## src/rtl/msg_schedule_pkg.sv

```systemverilog
// Shared types and constants for the SHA-2 message schedule expander.
package msg_schedule_pkg;

  typedef enum logic [1:0] {
    IDLE   = 2'd0,
    LOAD   = 2'd1,
    EXPAND = 2'd2
  } state_e;

  localparam int unsigned WORD_W            = 64;
  localparam int unsigned HALF_W            = 32;
  localparam int unsigned TUSER_W           = 128;
  localparam int unsigned T_W               = 7;
  localparam int unsigned WIN_DEPTH         = 16;
  localparam int unsigned N_ROUNDS_32       = 64;
  localparam int unsigned N_ROUNDS_64       = 80;
  localparam int unsigned TUSER_SLOT_OFFSET = 32;
  localparam int unsigned TUSER_SLOT_WIDTH  = 16;

  // sha_type[1] of the tuser slot selects the 64-bit family.
  function automatic logic slot_is_64(input logic [TUSER_SLOT_WIDTH-1:0] slot);
    return (slot & TUSER_SLOT_WIDTH'(2)) != '0;
  endfunction

  // In 32-bit mode only the low half of a word carries data.
  function automatic logic [WORD_W-1:0] fit_word(input logic mode64,
                                                 input logic [WORD_W-1:0] w);
    return mode64 ? w : {HALF_W'(0), w[HALF_W-1:0]};
  endfunction

endpackage

```

## src/rtl/msg_schedule_small_sigma.sv

```systemverilog
// Combinational small sigma for SHA-256 / SHA-512, family selected by mode64.
module small_sigma
  import msg_schedule_pkg::*;
#(
  parameter int unsigned ROT32_A = 7,
  parameter int unsigned ROT32_B = 18,
  parameter int unsigned SHR32   = 3,
  parameter int unsigned ROT64_A = 1,
  parameter int unsigned ROT64_B = 8,
  parameter int unsigned SHR64   = 7
) (
  input  logic              mode64,
  input  logic [WORD_W-1:0] x,
  output logic [WORD_W-1:0] y_c
);

  logic [2*HALF_W-1:0] dbl32;
  logic [2*WORD_W-1:0] dbl64;
  logic [HALF_W-1:0]   r32;
  logic [WORD_W-1:0]   r64;

  // Rotates are taken from a doubled copy of the operand.
  always_comb begin
    dbl32 = {x[HALF_W-1:0], x[HALF_W-1:0]};
    dbl64 = {x, x};
    r32   = HALF_W'(dbl32 >> ROT32_A) ^ HALF_W'(dbl32 >> ROT32_B) ^ (x[HALF_W-1:0] >> SHR32);
    r64   = WORD_W'(dbl64 >> ROT64_A) ^ WORD_W'(dbl64 >> ROT64_B) ^ (x >> SHR64);
    y_c   = mode64 ? r64 : {HALF_W'(0), r32};
  end

endmodule

```

## src/rtl/msg_schedule.sv

```systemverilog
// Expands 16-word padded blocks into the W_t schedule (64 or 80 words) for the HCU.
// Optional build macro MSG_SCHEDULE_ERR_EN adds a sticky err_tlast flag for misplaced tlast.
module msg_schedule
  import msg_schedule_pkg::*;
#(
  parameter int unsigned C_S_AXIS_DATA_WIDTH  = 64,
  parameter int unsigned C_M_AXIS_DATA_WIDTH  = 64,
  parameter int unsigned C_S_AXIS_TUSER_WIDTH = 128,
  parameter int unsigned C_M_AXIS_TUSER_WIDTH = 128
) (
  input  logic                            axis_aclk,
  input  logic                            reset,
  input  logic [C_S_AXIS_DATA_WIDTH-1:0]  s_axis_tdata,
  input  logic [C_S_AXIS_TUSER_WIDTH-1:0] s_axis_tuser,
  input  logic                            s_axis_tvalid,
  output logic                            s_axis_tready,
  input  logic                            s_axis_tlast,
  output logic [C_M_AXIS_DATA_WIDTH-1:0]  m_axis_tdata,
  output logic [C_M_AXIS_TUSER_WIDTH-1:0] m_axis_tuser,
  output logic                            m_axis_tvalid,
  input  logic                            m_axis_tready,
`ifdef MSG_SCHEDULE_ERR_EN
  output logic                            err_tlast,
`endif
  output logic                            m_axis_tlast
);

  state_e              state_q, state_d;
  logic [T_W-1:0]      t_q, t_d;
  logic                last_blk_q, last_blk_d;
  logic                mode64_q, mode64_d;
  logic [TUSER_W-1:0]  tuser_q, tuser_d;
  logic [WORD_W-1:0]   data_q, data_d;
  logic                valid_q, valid_d;
  logic                tlast_q, tlast_d;
  logic [WORD_W-1:0]   win_q [WIN_DEPTH];
  logic [WORD_W-1:0]   win_d [WIN_DEPTH];

  logic                can_load_c;
  logic                s_ready_c;
  logic                accept_c;
  logic                in_mode64_c;
  logic [T_W-1:0]      t_final_c;
  logic                load_word_c;
  logic [WORD_W-1:0]   word_c;
  logic [WORD_W-1:0]   sig0_c, sig1_c;

  assign can_load_c  = !valid_q || m_axis_tready;
  assign s_ready_c   = (state_q != EXPAND) && can_load_c && !reset;
  assign accept_c    = s_axis_tvalid && s_ready_c;
  assign in_mode64_c = slot_is_64(s_axis_tuser[TUSER_SLOT_OFFSET +: TUSER_SLOT_WIDTH]);
  assign t_final_c   = mode64_q ? T_W'(N_ROUNDS_64 - 1) : T_W'(N_ROUNDS_32 - 1);

  // sigma0 taps W[t-15], sigma1 taps W[t-2]; window index 15 holds W[t-1].
  small_sigma #(
    .ROT32_A(7),  .ROT32_B(18), .SHR32(3),
    .ROT64_A(1),  .ROT64_B(8),  .SHR64(7)
  ) u_sigma0 (
    .mode64 (mode64_q),
    .x      (win_q[1]),
    .y_c    (sig0_c)
  );

  small_sigma #(
    .ROT32_A(17), .ROT32_B(19), .SHR32(10),
    .ROT64_A(19), .ROT64_B(61), .SHR64(6)
  ) u_sigma1 (
    .mode64 (mode64_q),
    .x      (win_q[14]),
    .y_c    (sig1_c)
  );

  always_comb begin
    state_d     = state_q;
    t_d         = t_q;
    last_blk_d  = last_blk_q;
    mode64_d    = mode64_q;
    tuser_d     = tuser_q;
    data_d      = data_q;
    valid_d     = valid_q;
    tlast_d     = tlast_q;
    win_d       = win_q;
    load_word_c = 1'b0;
    word_c      = '0;

    if (can_load_c) begin
      valid_d = 1'b0;
      tlast_d = 1'b0;
    end

    unique case (state_q)
      IDLE: begin
        if (accept_c) begin
          tuser_d     = s_axis_tuser;
          mode64_d    = in_mode64_c;
          word_c      = fit_word(in_mode64_c, s_axis_tdata);
          load_word_c = 1'b1;
          t_d         = T_W'(1);
          state_d     = LOAD;
        end
      end
      LOAD: begin
        if (accept_c) begin
          word_c      = fit_word(mode64_q, s_axis_tdata);
          load_word_c = 1'b1;
          t_d         = t_q + T_W'(1);
          if (t_q == T_W'(WIN_DEPTH - 1)) begin
            last_blk_d = s_axis_tlast;
            state_d    = EXPAND;
          end
        end
      end
      EXPAND: begin
        if (can_load_c) begin
          word_c      = fit_word(mode64_q, sig1_c + win_q[9] + sig0_c + win_q[0]);
          load_word_c = 1'b1;
          t_d         = t_q + T_W'(1);
          if (t_q == t_final_c) begin
            t_d = '0;
            if (last_blk_q) begin
              tlast_d    = 1'b1;
              last_blk_d = 1'b0;
              state_d    = IDLE;
            end else begin
              state_d = LOAD;
            end
          end
        end
      end
      default: state_d = IDLE;
    endcase

    // Window and output register advance together, so a stall freezes both.
    if (load_word_c) begin
      data_d  = word_c;
      valid_d = 1'b1;
      for (int i = 0; i < WIN_DEPTH - 1; i++) begin
        win_d[i] = win_q[i+1];
      end
      win_d[WIN_DEPTH-1] = word_c;
    end
  end

  always_ff @(posedge axis_aclk) begin
    if (reset) begin
      state_q    <= IDLE;
      t_q        <= '0;
      last_blk_q <= 1'b0;
      mode64_q   <= 1'b0;
      tuser_q    <= '0;
      data_q     <= '0;
      valid_q    <= 1'b0;
      tlast_q    <= 1'b0;
      for (int i = 0; i < WIN_DEPTH; i++) begin
        win_q[i] <= '0;
      end
    end else begin
      state_q    <= state_d;
      t_q        <= t_d;
      last_blk_q <= last_blk_d;
      mode64_q   <= mode64_d;
      tuser_q    <= tuser_d;
      data_q     <= data_d;
      valid_q    <= valid_d;
      tlast_q    <= tlast_d;
      win_q      <= win_d;
    end
  end

`ifdef MSG_SCHEDULE_ERR_EN
  logic err_q, err_d;

  // Sticky: tlast accepted anywhere but the 16th beat of a block.
  always_comb begin
    err_d = err_q;
    if (accept_c && s_axis_tlast && (t_q != T_W'(WIN_DEPTH - 1))) begin
      err_d = 1'b1;
    end
  end

  always_ff @(posedge axis_aclk) begin
    if (reset) begin
      err_q <= 1'b0;
    end else begin
      err_q <= err_d;
    end
  end

  assign err_tlast = err_q;
`endif

  assign s_axis_tready = s_ready_c;
  assign m_axis_tdata  = data_q;
  assign m_axis_tuser  = tuser_q;
  assign m_axis_tvalid = valid_q;
  assign m_axis_tlast  = tlast_q;

endmodule

```

## config.mk

```make
export PLATFORM = ihp-sg13g2
export DESIGN_NAME = msg_schedule
export DESIGN_NICKNAME = d
export VERILOG_FILES = /design/src/rtl/msg_schedule_pkg.sv /design/src/rtl/msg_schedule_small_sigma.sv /design/src/rtl/msg_schedule.sv
export SDC_FILE = /design/constraint.sdc
export NUM_CORES = 2
export LEC_CHECK = 0
export ABC_AREA = 1
export BUFFER_PORTS_ARGS = -buffer_cell sg13g2_buf_2
export CORE_UTILIZATION = 65
export DETAILED_ROUTE_END_ITERATION = 8
export GPL_TIMING_DRIVEN = 0
export PLACE_DENSITY_LB_ADDON = 0.12
export SYNTH_ARGS = -nofsm -noshare
export SYNTH_HDL_FRONTEND = slang
export SYNTH_SLANG_ARGS = --single-unit
```

## constraint.sdc

```tcl
create_clock -name axis_aclk -period 7.5 [get_ports axis_aclk]
set_clock_uncertainty 0.2 [all_clocks]
set_input_delay 1.5 -clock axis_aclk [delete_from_list [all_inputs] [get_ports axis_aclk]]
set_output_delay 1.5 -clock axis_aclk [all_outputs]
set_load 0.03 [all_outputs]
```

## ihp-sg13g2_excerpts/config.mk

```make
# Excerpt of ihp-sg13g2/config.mk
# A value set with ?= is a default, which the design's own settings replace.
export DONT_USE_CELLS += \
sg13g2_lgcp_1 \
sg13g2_sighold \
sg13g2_slgcp_1 \
sg13g2_dfrbp_2
export CORE_MARGIN ?= 17.5
export PLACE_DENSITY ?= 0.65
export MIN_ROUTING_LAYER    ?= Metal2
export MAX_ROUTING_LAYER    ?= Metal5
```

## ihp-sg13g2_excerpts/tech.lef

```lef
# Excerpt of ihp-sg13g2/lef/sg13g2_tech.lef
LAYER Metal2
  TYPE ROUTING ;
  DIRECTION VERTICAL ;
  PITCH 0.48 ;
  WIDTH 0.20 ;
END Metal2
LAYER Metal3
  TYPE ROUTING ;
  DIRECTION HORIZONTAL ;
  PITCH 0.42 ;
  WIDTH 0.20 ;
END Metal3
LAYER Metal4
  TYPE ROUTING ;
  DIRECTION VERTICAL ;
  PITCH 0.48 ;
  WIDTH 0.20 ;
END Metal4
LAYER Metal5
  TYPE ROUTING ;
  DIRECTION HORIZONTAL ;
  PITCH 0.42 ;
  WIDTH 0.20 ;
END Metal5
# Excerpt of ihp-sg13g2/lef/sg13g2_stdcell.lef
SITE CoreSite
  CLASS CORE ;
  SIZE 0.48 BY 3.78 ;
END CoreSite
```

## ihp-sg13g2_excerpts/setRC.tcl

```tcl
# Excerpt of ihp-sg13g2/setRC.tcl
# kohm/um and pF/um, for estimates until the routed wires are extracted.
set_layer_rc -layer Metal2 -resistance 2.53519E-03 -capacitance 1.69121E-04
set_layer_rc -layer Metal3 -resistance 1.54329E-03 -capacitance 1.82832E-04
set_layer_rc -layer Metal4 -resistance 6.31424E-04 -capacitance 1.66454E-04
set_layer_rc -layer Metal5 -resistance 6.84051E-04 -capacitance 8.57431E-05
set_wire_rc -signal -resistance 2.07259E-03 -capacitance 1.73072E-04
set_wire_rc -clock -resistance 2.48603E-03 -capacitance 1.44812E-04
```

## ihp-sg13g2_excerpts/cells.lib

```liberty
/* Parts of the Liberty data used for synthesis and timing (excerpt, values as in the source).
   Cells: for some kinds of gate, the type with the most total area after synthesis. It also covers
   part of the worst setup path after layout. Delay tables are given for some arcs of that path, cut
   to the rows and columns near its slews and loads. Other cells, attributes and tables are omitted.
   */
/* ihp-sg13g2/lib/sg13g2_stdcell_typ_1p20V_25C.lib */
library (sg13g2_stdcell_typ_1p20V_25C) {
  delay_model : table_lookup;
  capacitive_load_unit (1,pf);
  leakage_power_unit : "1pW";
  time_unit : "1ns";
  voltage_unit : "1V";
  input_threshold_pct_fall : 50;
  input_threshold_pct_rise : 50;
  nom_temperature : 25;
  nom_voltage : 1.2;
  output_threshold_pct_fall : 50;
  output_threshold_pct_rise : 50;
  slew_lower_threshold_pct_fall : 20;
  slew_lower_threshold_pct_rise : 20;
  slew_upper_threshold_pct_fall : 80;
  slew_upper_threshold_pct_rise : 80;
  operating_conditions (sg13g2_stdcell_typ_1p20V_25C) {
    process : 1;
    temperature : 25;
    voltage : 1.2;
  }
  lu_table_template (TIMING_DELAY_7x7ds1) {
    variable_1 : input_net_transition;
    variable_2 : total_output_net_capacitance;
  }
  cell (sg13g2_a21oi_1) {
    area : 9.072;
    cell_leakage_power : 114.477;
    pin (Y) {
      direction : "output";
      function : "!((A1*A2)+B1)";
      timing () {
        related_pin : "A1";
        timing_sense : negative_unate;
        timing_type : combinational;
        cell_rise (TIMING_DELAY_7x7ds1) {
          index_1 ("0.0186, 0.0966");
          index_2 ("0.001, 0.0234");
          values ( \
            "0.0469102, 0.178703", \
            "0.0726478, 0.211162" \
          );
        }
      }
    }
    pin (A1) {
      direction : "input";
      capacitance : 0.00301392;
    }
    pin (A2) {
      direction : "input";
      capacitance : 0.00304949;
    }
    pin (B1) {
      direction : "input";
      capacitance : 0.00287829;
    }
  }
  cell (sg13g2_buf_2) {
    area : 9.072;
    pin (X) {
      direction : "output";
      function : "A";
      timing () {
        related_pin : "A";
        timing_sense : positive_unate;
        timing_type : combinational;
        cell_rise (TIMING_DELAY_7x7ds1) {
          index_1 ("0.0186, 0.0966, 0.174, 0.3294, 0.6408");
          index_2 ("0.001, 0.0468, 0.078");
          values ( \
            "0.0560683, 0.126202, 0.169967", \
            "0.0935084, 0.164723, 0.20844", \
            "0.117733, 0.190429, 0.234213", \
            "0.152792, 0.229717, 0.272788", \
            "0.200937, 0.287749, 0.330368" \
          );
        }
      }
    }
    pin (A) {
      direction : "input";
      capacitance : 0.00261926;
    }
  }
  cell (sg13g2_dfrbpq_1) {
    area : 48.9888;
    cell_leakage_power : 510.516;
    pin (Q) {
      direction : "output";
      function : "IQ";
      timing () {
        related_pin : "CLK";
        timing_sense : non_unate;
        timing_type : rising_edge;
        cell_fall (TIMING_DELAY_7x7ds1) {
          index_1 ("0.0186, 0.0966");
          index_2 ("0.001, 0.0234, 0.039");
          values ( \
            "0.154285, 0.209118, 0.243731", \
            "0.191894, 0.246853, 0.281603" \
          );
        }
      }
    }
    pin (CLK) {
      direction : "input";
      capacitance : 0.00276968;
    }
    pin (D) {
      direction : "input";
      capacitance : 0.00141962;
    }
    pin (RESET_B) {
      direction : "input";
      capacitance : 0.00508666;
    }
    ff (IQ,IQN) {
      clear : "RESET_B'";
      clocked_on : "CLK";
      next_state : "D";
    }
  }
  cell (sg13g2_inv_1) {
    area : 5.4432;
    pin (Y) {
      direction : "output";
      function : "!(A)";
      timing () {
        related_pin : "A";
        timing_sense : negative_unate;
        timing_type : combinational;
        cell_fall (TIMING_DELAY_7x7ds1) {
          index_1 ("0.0186, 0.0966, 0.174");
          index_2 ("0.001, 0.0234, 0.039");
          values ( \
            "0.0198838, 0.0721482, 0.106608", \
            "0.0396842, 0.11785, 0.155482", \
            "0.0504068, 0.151895, 0.196172" \
          );
        }
      }
    }
    pin (A) {
      direction : "input";
      capacitance : 0.00286745;
    }
  }
  cell (sg13g2_nand2_2) {
    area : 10.8864;
    pin (Y) {
      direction : "output";
      function : "!(A*B)";
      timing () {
        related_pin : "A";
        timing_sense : negative_unate;
        timing_type : combinational;
        cell_rise (TIMING_DELAY_7x7ds1) {
          index_1 ("0.0186, 0.0966, 0.174");
          index_2 ("0.001, 0.0468, 0.078");
          values ( \
            "0.0204448, 0.0866931, 0.130066", \
            "0.0389719, 0.129352, 0.17423", \
            "0.0479238, 0.162963, 0.213153" \
          );
        }
        cell_fall (TIMING_DELAY_7x7ds1) {
          index_1 ("0.0186, 0.0966");
          index_2 ("0.001, 0.0468, 0.078");
          values ( \
            "0.027759, 0.128487, 0.194985", \
            "0.0486642, 0.169885, 0.237191" \
          );
        }
      }
    }
    pin (A) {
      direction : "input";
      capacitance : 0.00559162;
    }
    pin (B) {
      direction : "input";
      capacitance : 0.00571313;
    }
  }
  cell (sg13g2_nor2_1) {
    area : 7.2576;
    pin (Y) {
      direction : "output";
      function : "!(A+B)";
      timing () {
        related_pin : "A";
        timing_sense : negative_unate;
        timing_type : combinational;
        cell_rise (TIMING_DELAY_7x7ds1) {
          index_1 ("0.0186, 0.0966");
          index_2 ("0.001, 0.0234, 0.039");
          values ( \
            "0.0419479, 0.172917, 0.262696", \
            "0.0656106, 0.20404, 0.294121" \
          );
        }
      }
    }
    pin (A) {
      direction : "input";
      capacitance : 0.00304068;
    }
    pin (B) {
      direction : "input";
      capacitance : 0.00291906;
    }
  }
  cell (sg13g2_o21ai_1) {
    area : 9.072;
    cell_leakage_power : 126.64;
    pin (Y) {
      direction : "output";
      function : "!((A1+A2)*B1)";
    }
    pin (A1) {
      direction : "input";
      capacitance : 0.00337155;
    }
    pin (A2) {
      direction : "input";
      capacitance : 0.0033406;
    }
    pin (B1) {
      direction : "input";
      capacitance : 0.00320963;
    }
  }
}
```

---- After elaboration in Yosys (flattened, before gate mapping) ----
Index checks and enable logic that the tools add are counted.
storage, ports and cells
  flip-flop bits (word level) ............. 1165
  memory bits (writable) .................. 0
  ROM bits ................................ 0
  output and inout port bits .............. 195
  logic and storage cells ................. 97
  latch bits .............................. 0
  memories kept ........................... 0
operators by class
  equal/unequal tests ..................... 10
  shift operators ......................... 0
  reductions and logical operators ........ 15
  magnitude comparators ................... 0
  div/mod/pow operators ................... 0
  bitwise gates (word level) .............. 8
  mux-type cells .......................... 37
  $add $sub $neg .......................... 4
  multipliers ............................. 0
operators by type and width
  kind                                                                    count
  64-bit two-way mux                                                      8
  64-bit adder                                                            3
  64-bit case mux with 3 select lines                                     1
  64-bit bitwise XOR                                                      2
  32-bit bitwise XOR                                                      2
  64-bit by 57-bit bitwise XOR with 64-bit output                         1
  64-bit by 58-bit bitwise XOR with 64-bit output                         1
  7-bit two-way mux                                                       5
  32-bit by 22-bit bitwise XOR with 32-bit output                         1
  32-bit by 29-bit bitwise XOR with 32-bit output                         1
  7-bit case mux with 3 select lines                                      1
  1-bit two-way mux                                                       14
  2-bit != test (second input constant)                                   6
  2-bit two-way mux                                                       5
  5-bit AND reduction                                                     2
  7-bit by 1-bit adder with 7-bit output (second input constant)          1
  7-bit by 4-bit equality test with 1-bit output (second input constant)  1
  7-bit equality test                                                     1
  2-bit case mux with 3 select lines                                      1
  1-bit case mux with 2 select lines                                      2
  4-bit AND reduction                                                     1
  2-bit nonzero test                                                      2
  1-bit logical AND                                                       3
  3-bit nonzero test                                                      1
  other kinds (7)                                                         8

---- Longest topological paths before layout ----
  word-level depth ........................ 9
  mapped depth ............................ 57
  depth with buffers taken out ............ 56

---- By module ----
From an unflattened synthesis, not the netlist that was laid out.
second synthesis, totals
  cells, all modules ...................... 7279
  area total of the unflattened synthesis .. 112057.5 um^2
by module, submodules not included
  module                   sequential area each (um^2)  times used  area each (um^2)  cells each
  msg_schedule             57023.0                      1           99218.8           6148
  small_sigma at u_sigma0  0.0                          1           7312.0            592
  small_sigma at u_sigma1  0.0                          1           5526.7            539

---- Least setup slack after synthesis ----
Ideal clock, no wire load.
  kind .................................... input to output
  start point ............................. input port reset
  end point ............................... output port s_axis_tready
  arrival time ............................ 2059 ps
  stages .................................. 3
  slack ................................... 3741 ps
  path buffers ............................ 2
  cells stage by stage .................... buf_1 > buf_1 > nor3_1
on the way
  longest elaborated chain between the ends .. 2
RTL lines
  item                line                source
  start: declaration  msg_schedule.sv:12  input logic reset,
  1-bit zero test     msg_schedule.sv:49  assign s_ready_c = (state_q != EXPAND) && can_load_c && !reset;
  1-bit logical AND   msg_schedule.sv:49
  end: declaration    msg_schedule.sv:16  output logic s_axis_tready,
Every way passes these cells.

---- Cells and area after synthesis, for the excerpt's cell types ----
instances and area
  cell              count  area (um^2)
  dfrbpq_1          1164   57023.0
  a21oi_1           1460   13245.1
  o21ai_1           1352   12265.3
  inv_1             820    4463.4
  nand2_2           106    1154.0
  nor2_1            147    1066.9
  buf_2             25     226.8
  other types (28)  1701   17359.8
  all cells         6775   106804.3

---- Cell delays on the worst setup path of the routed design ----
Extracted parasitics: loads include the wires, and delays are computed at the effective capacitance, not at the whole load.
launch
  kind .................................... register to register
  launch clock arrival .................... 0.4101 ns
arc by arc
  cell            arc       edge in and out  input wire delay (ns)  input slew (ns)  fanout  load (pF)  cell delay (ns)  arrival at the output (ns)
  dfrbpq_1        CLK to Q  rise to fall     0.0000                 0.0247           2       0.0140     0.1890           0.5991
  buf_8           A to X    fall to fall     0.0001                 0.0511           2       0.0685     0.1004           0.6996
  inv_4           A to Y    fall to rise     0.0049                 0.0421           7       0.0656     0.0732           0.7778
  buf_2           A to X    rise to rise     0.0005                 0.0767           3       0.0177     0.1098           0.8880
  buf_1           A to X    rise to rise     0.0001                 0.0478           8       0.0633     0.2378           1.1260
  buf_4           A to X    rise to rise     0.0032                 0.2620           3       0.0330     0.1949           1.3240
  buf_4           A to X    rise to rise     0.0014                 0.0571           3       0.0344     0.1187           1.4440
  buf_1           A to X    rise to rise     0.0004                 0.0503           8       0.0653     0.2450           1.6895
  buf_2           A to X    rise to rise     0.0024                 0.2697           3       0.0209     0.1719           1.8638
  buf_2           A to X    rise to rise     0.0005                 0.0599           3       0.0372     0.1311           1.9954
  buf_2           A to X    rise to rise     0.0007                 0.0851           3       0.0194     0.1164           2.1124
  buf_2           A to X    rise to rise     0.0004                 0.0512           3       0.0375     0.1271           2.2399
  (+12 left out)  n/a       n/a              n/a                    n/a              n/a     n/a        n/a              n/a
  inv_1           A to Y    rise to fall     0.0000                 0.0862           2       0.0096     0.0657           4.4580
  nor2_1          A to Y    fall to rise     0.0001                 0.0472           3       0.0145     0.1309           4.5890
  nand2_2         B to Y    rise to fall     0.0002                 0.1349           1       0.0074     0.0810           4.6701
  nand2_2         A to Y    fall to rise     0.0001                 0.0456           2       0.0178     0.0543           4.7244
  nand2_2         A to Y    rise to fall     0.0001                 0.0580           1       0.0072     0.0534           4.7780
  nand2_2         A to Y    fall to rise     0.0001                 0.0470           2       0.0142     0.0488           4.8268
  nand2_2         A to Y    rise to fall     0.0001                 0.0540           1       0.0067     0.0509           4.8778
  nand2_2         A to Y    fall to rise     0.0001                 0.0377           3       0.0237     0.0606           4.9385
  nand2_2         A to Y    rise to fall     0.0003                 0.0703           2       0.0099     0.0638           5.0026
  nand3_1         A to Y    fall to rise     0.0002                 0.0485           1       0.0040     0.0443           5.0470
  nand3_1         B to Y    rise to fall     0.0000                 0.0479           1       0.0050     0.0881           5.1352
  a21oi_1         A1 to Y   fall to rise     0.0000                 0.0781           1       0.0222     0.1958           5.3310
end of the path
  arrival time ............................ 5.3318 ns
  data required time ...................... 7.5305 ns
  slack ................................... 2.1988 ns

==> results.md <==
- P&R area growth vs syn: 22.9%
- P_int: roughly 14 mW
- Worst Tran Pin Value: approximately 0.55 ns
- Proportion of power drawn by the clock network: 0.341
- Clk root buf: buf_16
- Synthesized cell area: approximately 110,000 um^2
- Initial core utilization: 0.659
- P per Cell Area: 135 nW/um^2
- Vias in the first global route: 53.5k
- Initial antenna violation count: 1
- I/O Buffers: between 300 and 400
- RePlAce Congestion: about 0.59
- Final Cycle Share: 0.707
- RSZ-0062 raised after global routing: no
- Post-CTS setup-driven buffer insertion count: 0
- Most frequent cells after synthesis: 1,460 x a21oi_1, 1,352 x o21ai_1, 1,164 x dfrbpq_1
- FMAX: 0.189 GHz
- Vias: 56.8k
- Hold-fix buffers at CTS: 0
- Type of the worst setup path: flop to flop
- CTS Buffer Depth: 4
- Iteration-0 DRC Markers: around 5.7k
- Gate Count Post-Synth: 6,775
- CP max FO: 8
- Synth cell types: 35
- Psw: around 3.9 mW
- DR WL/cell: about 33 um
- Sw Share: 0.218
- Post-Syn Area per Cell: roughly 16 um^2
- Tapcells: 0
- Hold WC Path Type: flop to flop
- Comb pwr share: 0.142
- Area contributors post-synth: dfrbpq_1 53%, a21oi_1 12%, o21ai_1 11%
- Fin. Hold Viols: 0
- Footprint of the multi-input gates: ~40,000 um^2
- Total Routing Usage GR: 0.193
- Failing checks: fanout limit
- Max Slew Vio Count: 0
- Post-DP HPWL: about 240,000 um
- Crit end category: flop
- Max_cap viols: 0
- Chip Width: roughly 440 um
- Core box area: between 150,000 and 200,000 um^2
- Clock transition at path regs: 0.02 ns
- Vias/cell: approximately 6.4
- Dpl cells: about 8.7k
- CTS Buf Count: just under 200
- Register area: about 57,000 um^2
- Max stage delay on crit path: around 0.33 ns
- Setup violators final: 0
- Largest net degree at the start of global routing: 17
- WL final: between 200,000 and 300,000 um
- Die ar.: between 150,000 and 200,000 um^2
- Synth warn: 1
- VDD IR max: between 5000 and 6000 uV
- Pins over their fanout limit: 2
- Pleak: around 2800 nW
- Post-CTS Resized: 0
- Slowest cell on crit path: buf_1
- Non-filler cells, final: 8,944
- Top FF cell, synth: dfrbpq_1
- Outcome: finished, violations left
- Tmin final: approximately 5.3 ns
- Fill cell count: ~6.3k
- Max_slew headroom: 0.780
- Worst Path Arrival: roughly 5.3 ns
- Gr ovfl total: 0
- IO Pins: between 300 and 400
- Post-synth top area cell: dfrbpq_1
- CP Data Required Time: roughly 7.5 ns
- Worst Setup Start Kind: flop
- Register area share after synthesis: 0.534
- NumNets Final: approximately 9k
- FF+latch count, synth: around 1.2k
- First-pass GRT wire length: 429,000 um
- CTS tree: built
- DRC Markers: 0
- Most common cell in the netlist: a21oi_1
- Die Ht: ~440 um
- Clock insertion delay at the later pin of the skew report: about 0.42 ns
- # rows: about 110
- Htree depth: 5
- Final setup TNS: 0 ns
- ANT nets after route: 0
- CTS sink count: approximately 1.2k
- Drt first pass iters: 6
- Part of the power in registers: 0.518
- Share of cells above drive strength 1: 0.0889
- Synth top area share: 0.534
[cell usage in the layout (no fill, tap or decap), types with 35 or more instances in the layout]
cell      Yosys  routed
a22oi_1      58      58
and2_1       35      35
buf_2        25     415
inv_1       820     820
a21oi_1    1460    1460
buf_1       574     979
nand2_2     106     106
buf_16       11     220
xor2_1      294     294
dfrbpq_1   1164    1164
nor2b_1      71      71
xnor2_1     163     163
tiehi         1    1164
nand2b_1     84      84
nand3_1      67      67
o21ai_1    1352    1352
nand2_1     243     243
nor2_1      147     147
[metal layers]
layer | vias up | track usage | wire length [um]
Metal1 | 26500 | - | -
Metal2 | 26300 | 0.459 | 135000
Metal3 | 3792 | 0.299 | 128000
Metal4 | 226 | 0.0313 | 33900
Metal5 | - | 0.00172 | 2370
[metrics by stage]
| stage | power, mW | setup slack, ns | hold slack, ns | util | area [um^2] |
|---|---|---|---|---|---|
| 2_1_floorplan | 10.8 | 3.74 | 0.0667 | - | 115000 |
| 3_3_place_gp | 11.5 | 2.76 | 0.0751 | 0.733 | 119000 |
| 3_5_place_dp | 11.6 | 2.33 | 0.0772 | 0.751 | 122000 |
| 4_1_cts | 17.6 | 2.26 | 0.0733 | 0.809 | 131000 |
| 5_1_grt | 18.2 | 1.91 | 0.0908 | 0.809 | 131000 |
| 6_report | 17.8 | 2.20 | 0.0818 | 0.809 | 131000 |
[layout make-up]
type,count,share of cell area
inverters,832,0.0350
diodes,1,0.0000415
plain buffers,627,0.0398
repair buffers,795,0.0494
multi-input cells,4151,0.304
flip-flops and latches,1164,0.435
tie cells,1164,0.0644
clock buffers,209,0.0722
clock inverters,1,0.0000830
[state kept, by name (all words and copies together), names as in the netlist]
register and flops:
t_q 7, m_axis_tlast 1, m_axis_tvalid 1, win_q 1024, state_q 2, m_axis_tuser 128
last_blk_q 1
[kinds of logic (layout without fill, tap and decap cells)]
logic type             after synthesis  count (layout)  synth area share
AND/OR/NAND/NOR                    802             802            0.0644
buffers and inverters             1459            2464            0.0920
XOR/XNOR                           457             457            0.0621
flip-flops                        1164            1164             0.534
AO/OA/AOI/OAI                     2892            2892             0.248
other                                1            1165         0.0000680
[worst max-delay path: cells and delay by family (launching register included)]
kind                      cells  cell delay [ns]
AOI/OAI and AO/OA             3             0.40
buffers and inverters        16             2.71
DFF                           1             0.19
and+or+nand+nor              13             1.00
xor gates and xnor gates      3             0.61
[power by group through the flow]
stage | logic (mW) | clock network, mW | registers (mW)
finish | 2.52 | 6.05 | 9.19
global route | 2.71 | 6.23 | 9.21
CTS | 2.43 | 6.00 | 9.18
detailed placement | 2.40 | 0 | 9.24
global placement | 2.23 | 0 | 9.23
floorplan | 1.59 | 0 | 9.22
[worst paths after layout]
path	from	cells past startpoint	endpoint	slack, ns
worst max-delay path	m_axis_tuser[33]	35	win_q[63]	2.20
worst min register to register	m_axis_tuser[66]	2	m_axis_tuser[66]	0.08
worst max register to register	m_axis_tuser[33]	35	win_q[63]	2.20
worst min-delay path	m_axis_tuser[66]	2	m_axis_tuser[66]	0.08
(Power assumes the default switching activity.)
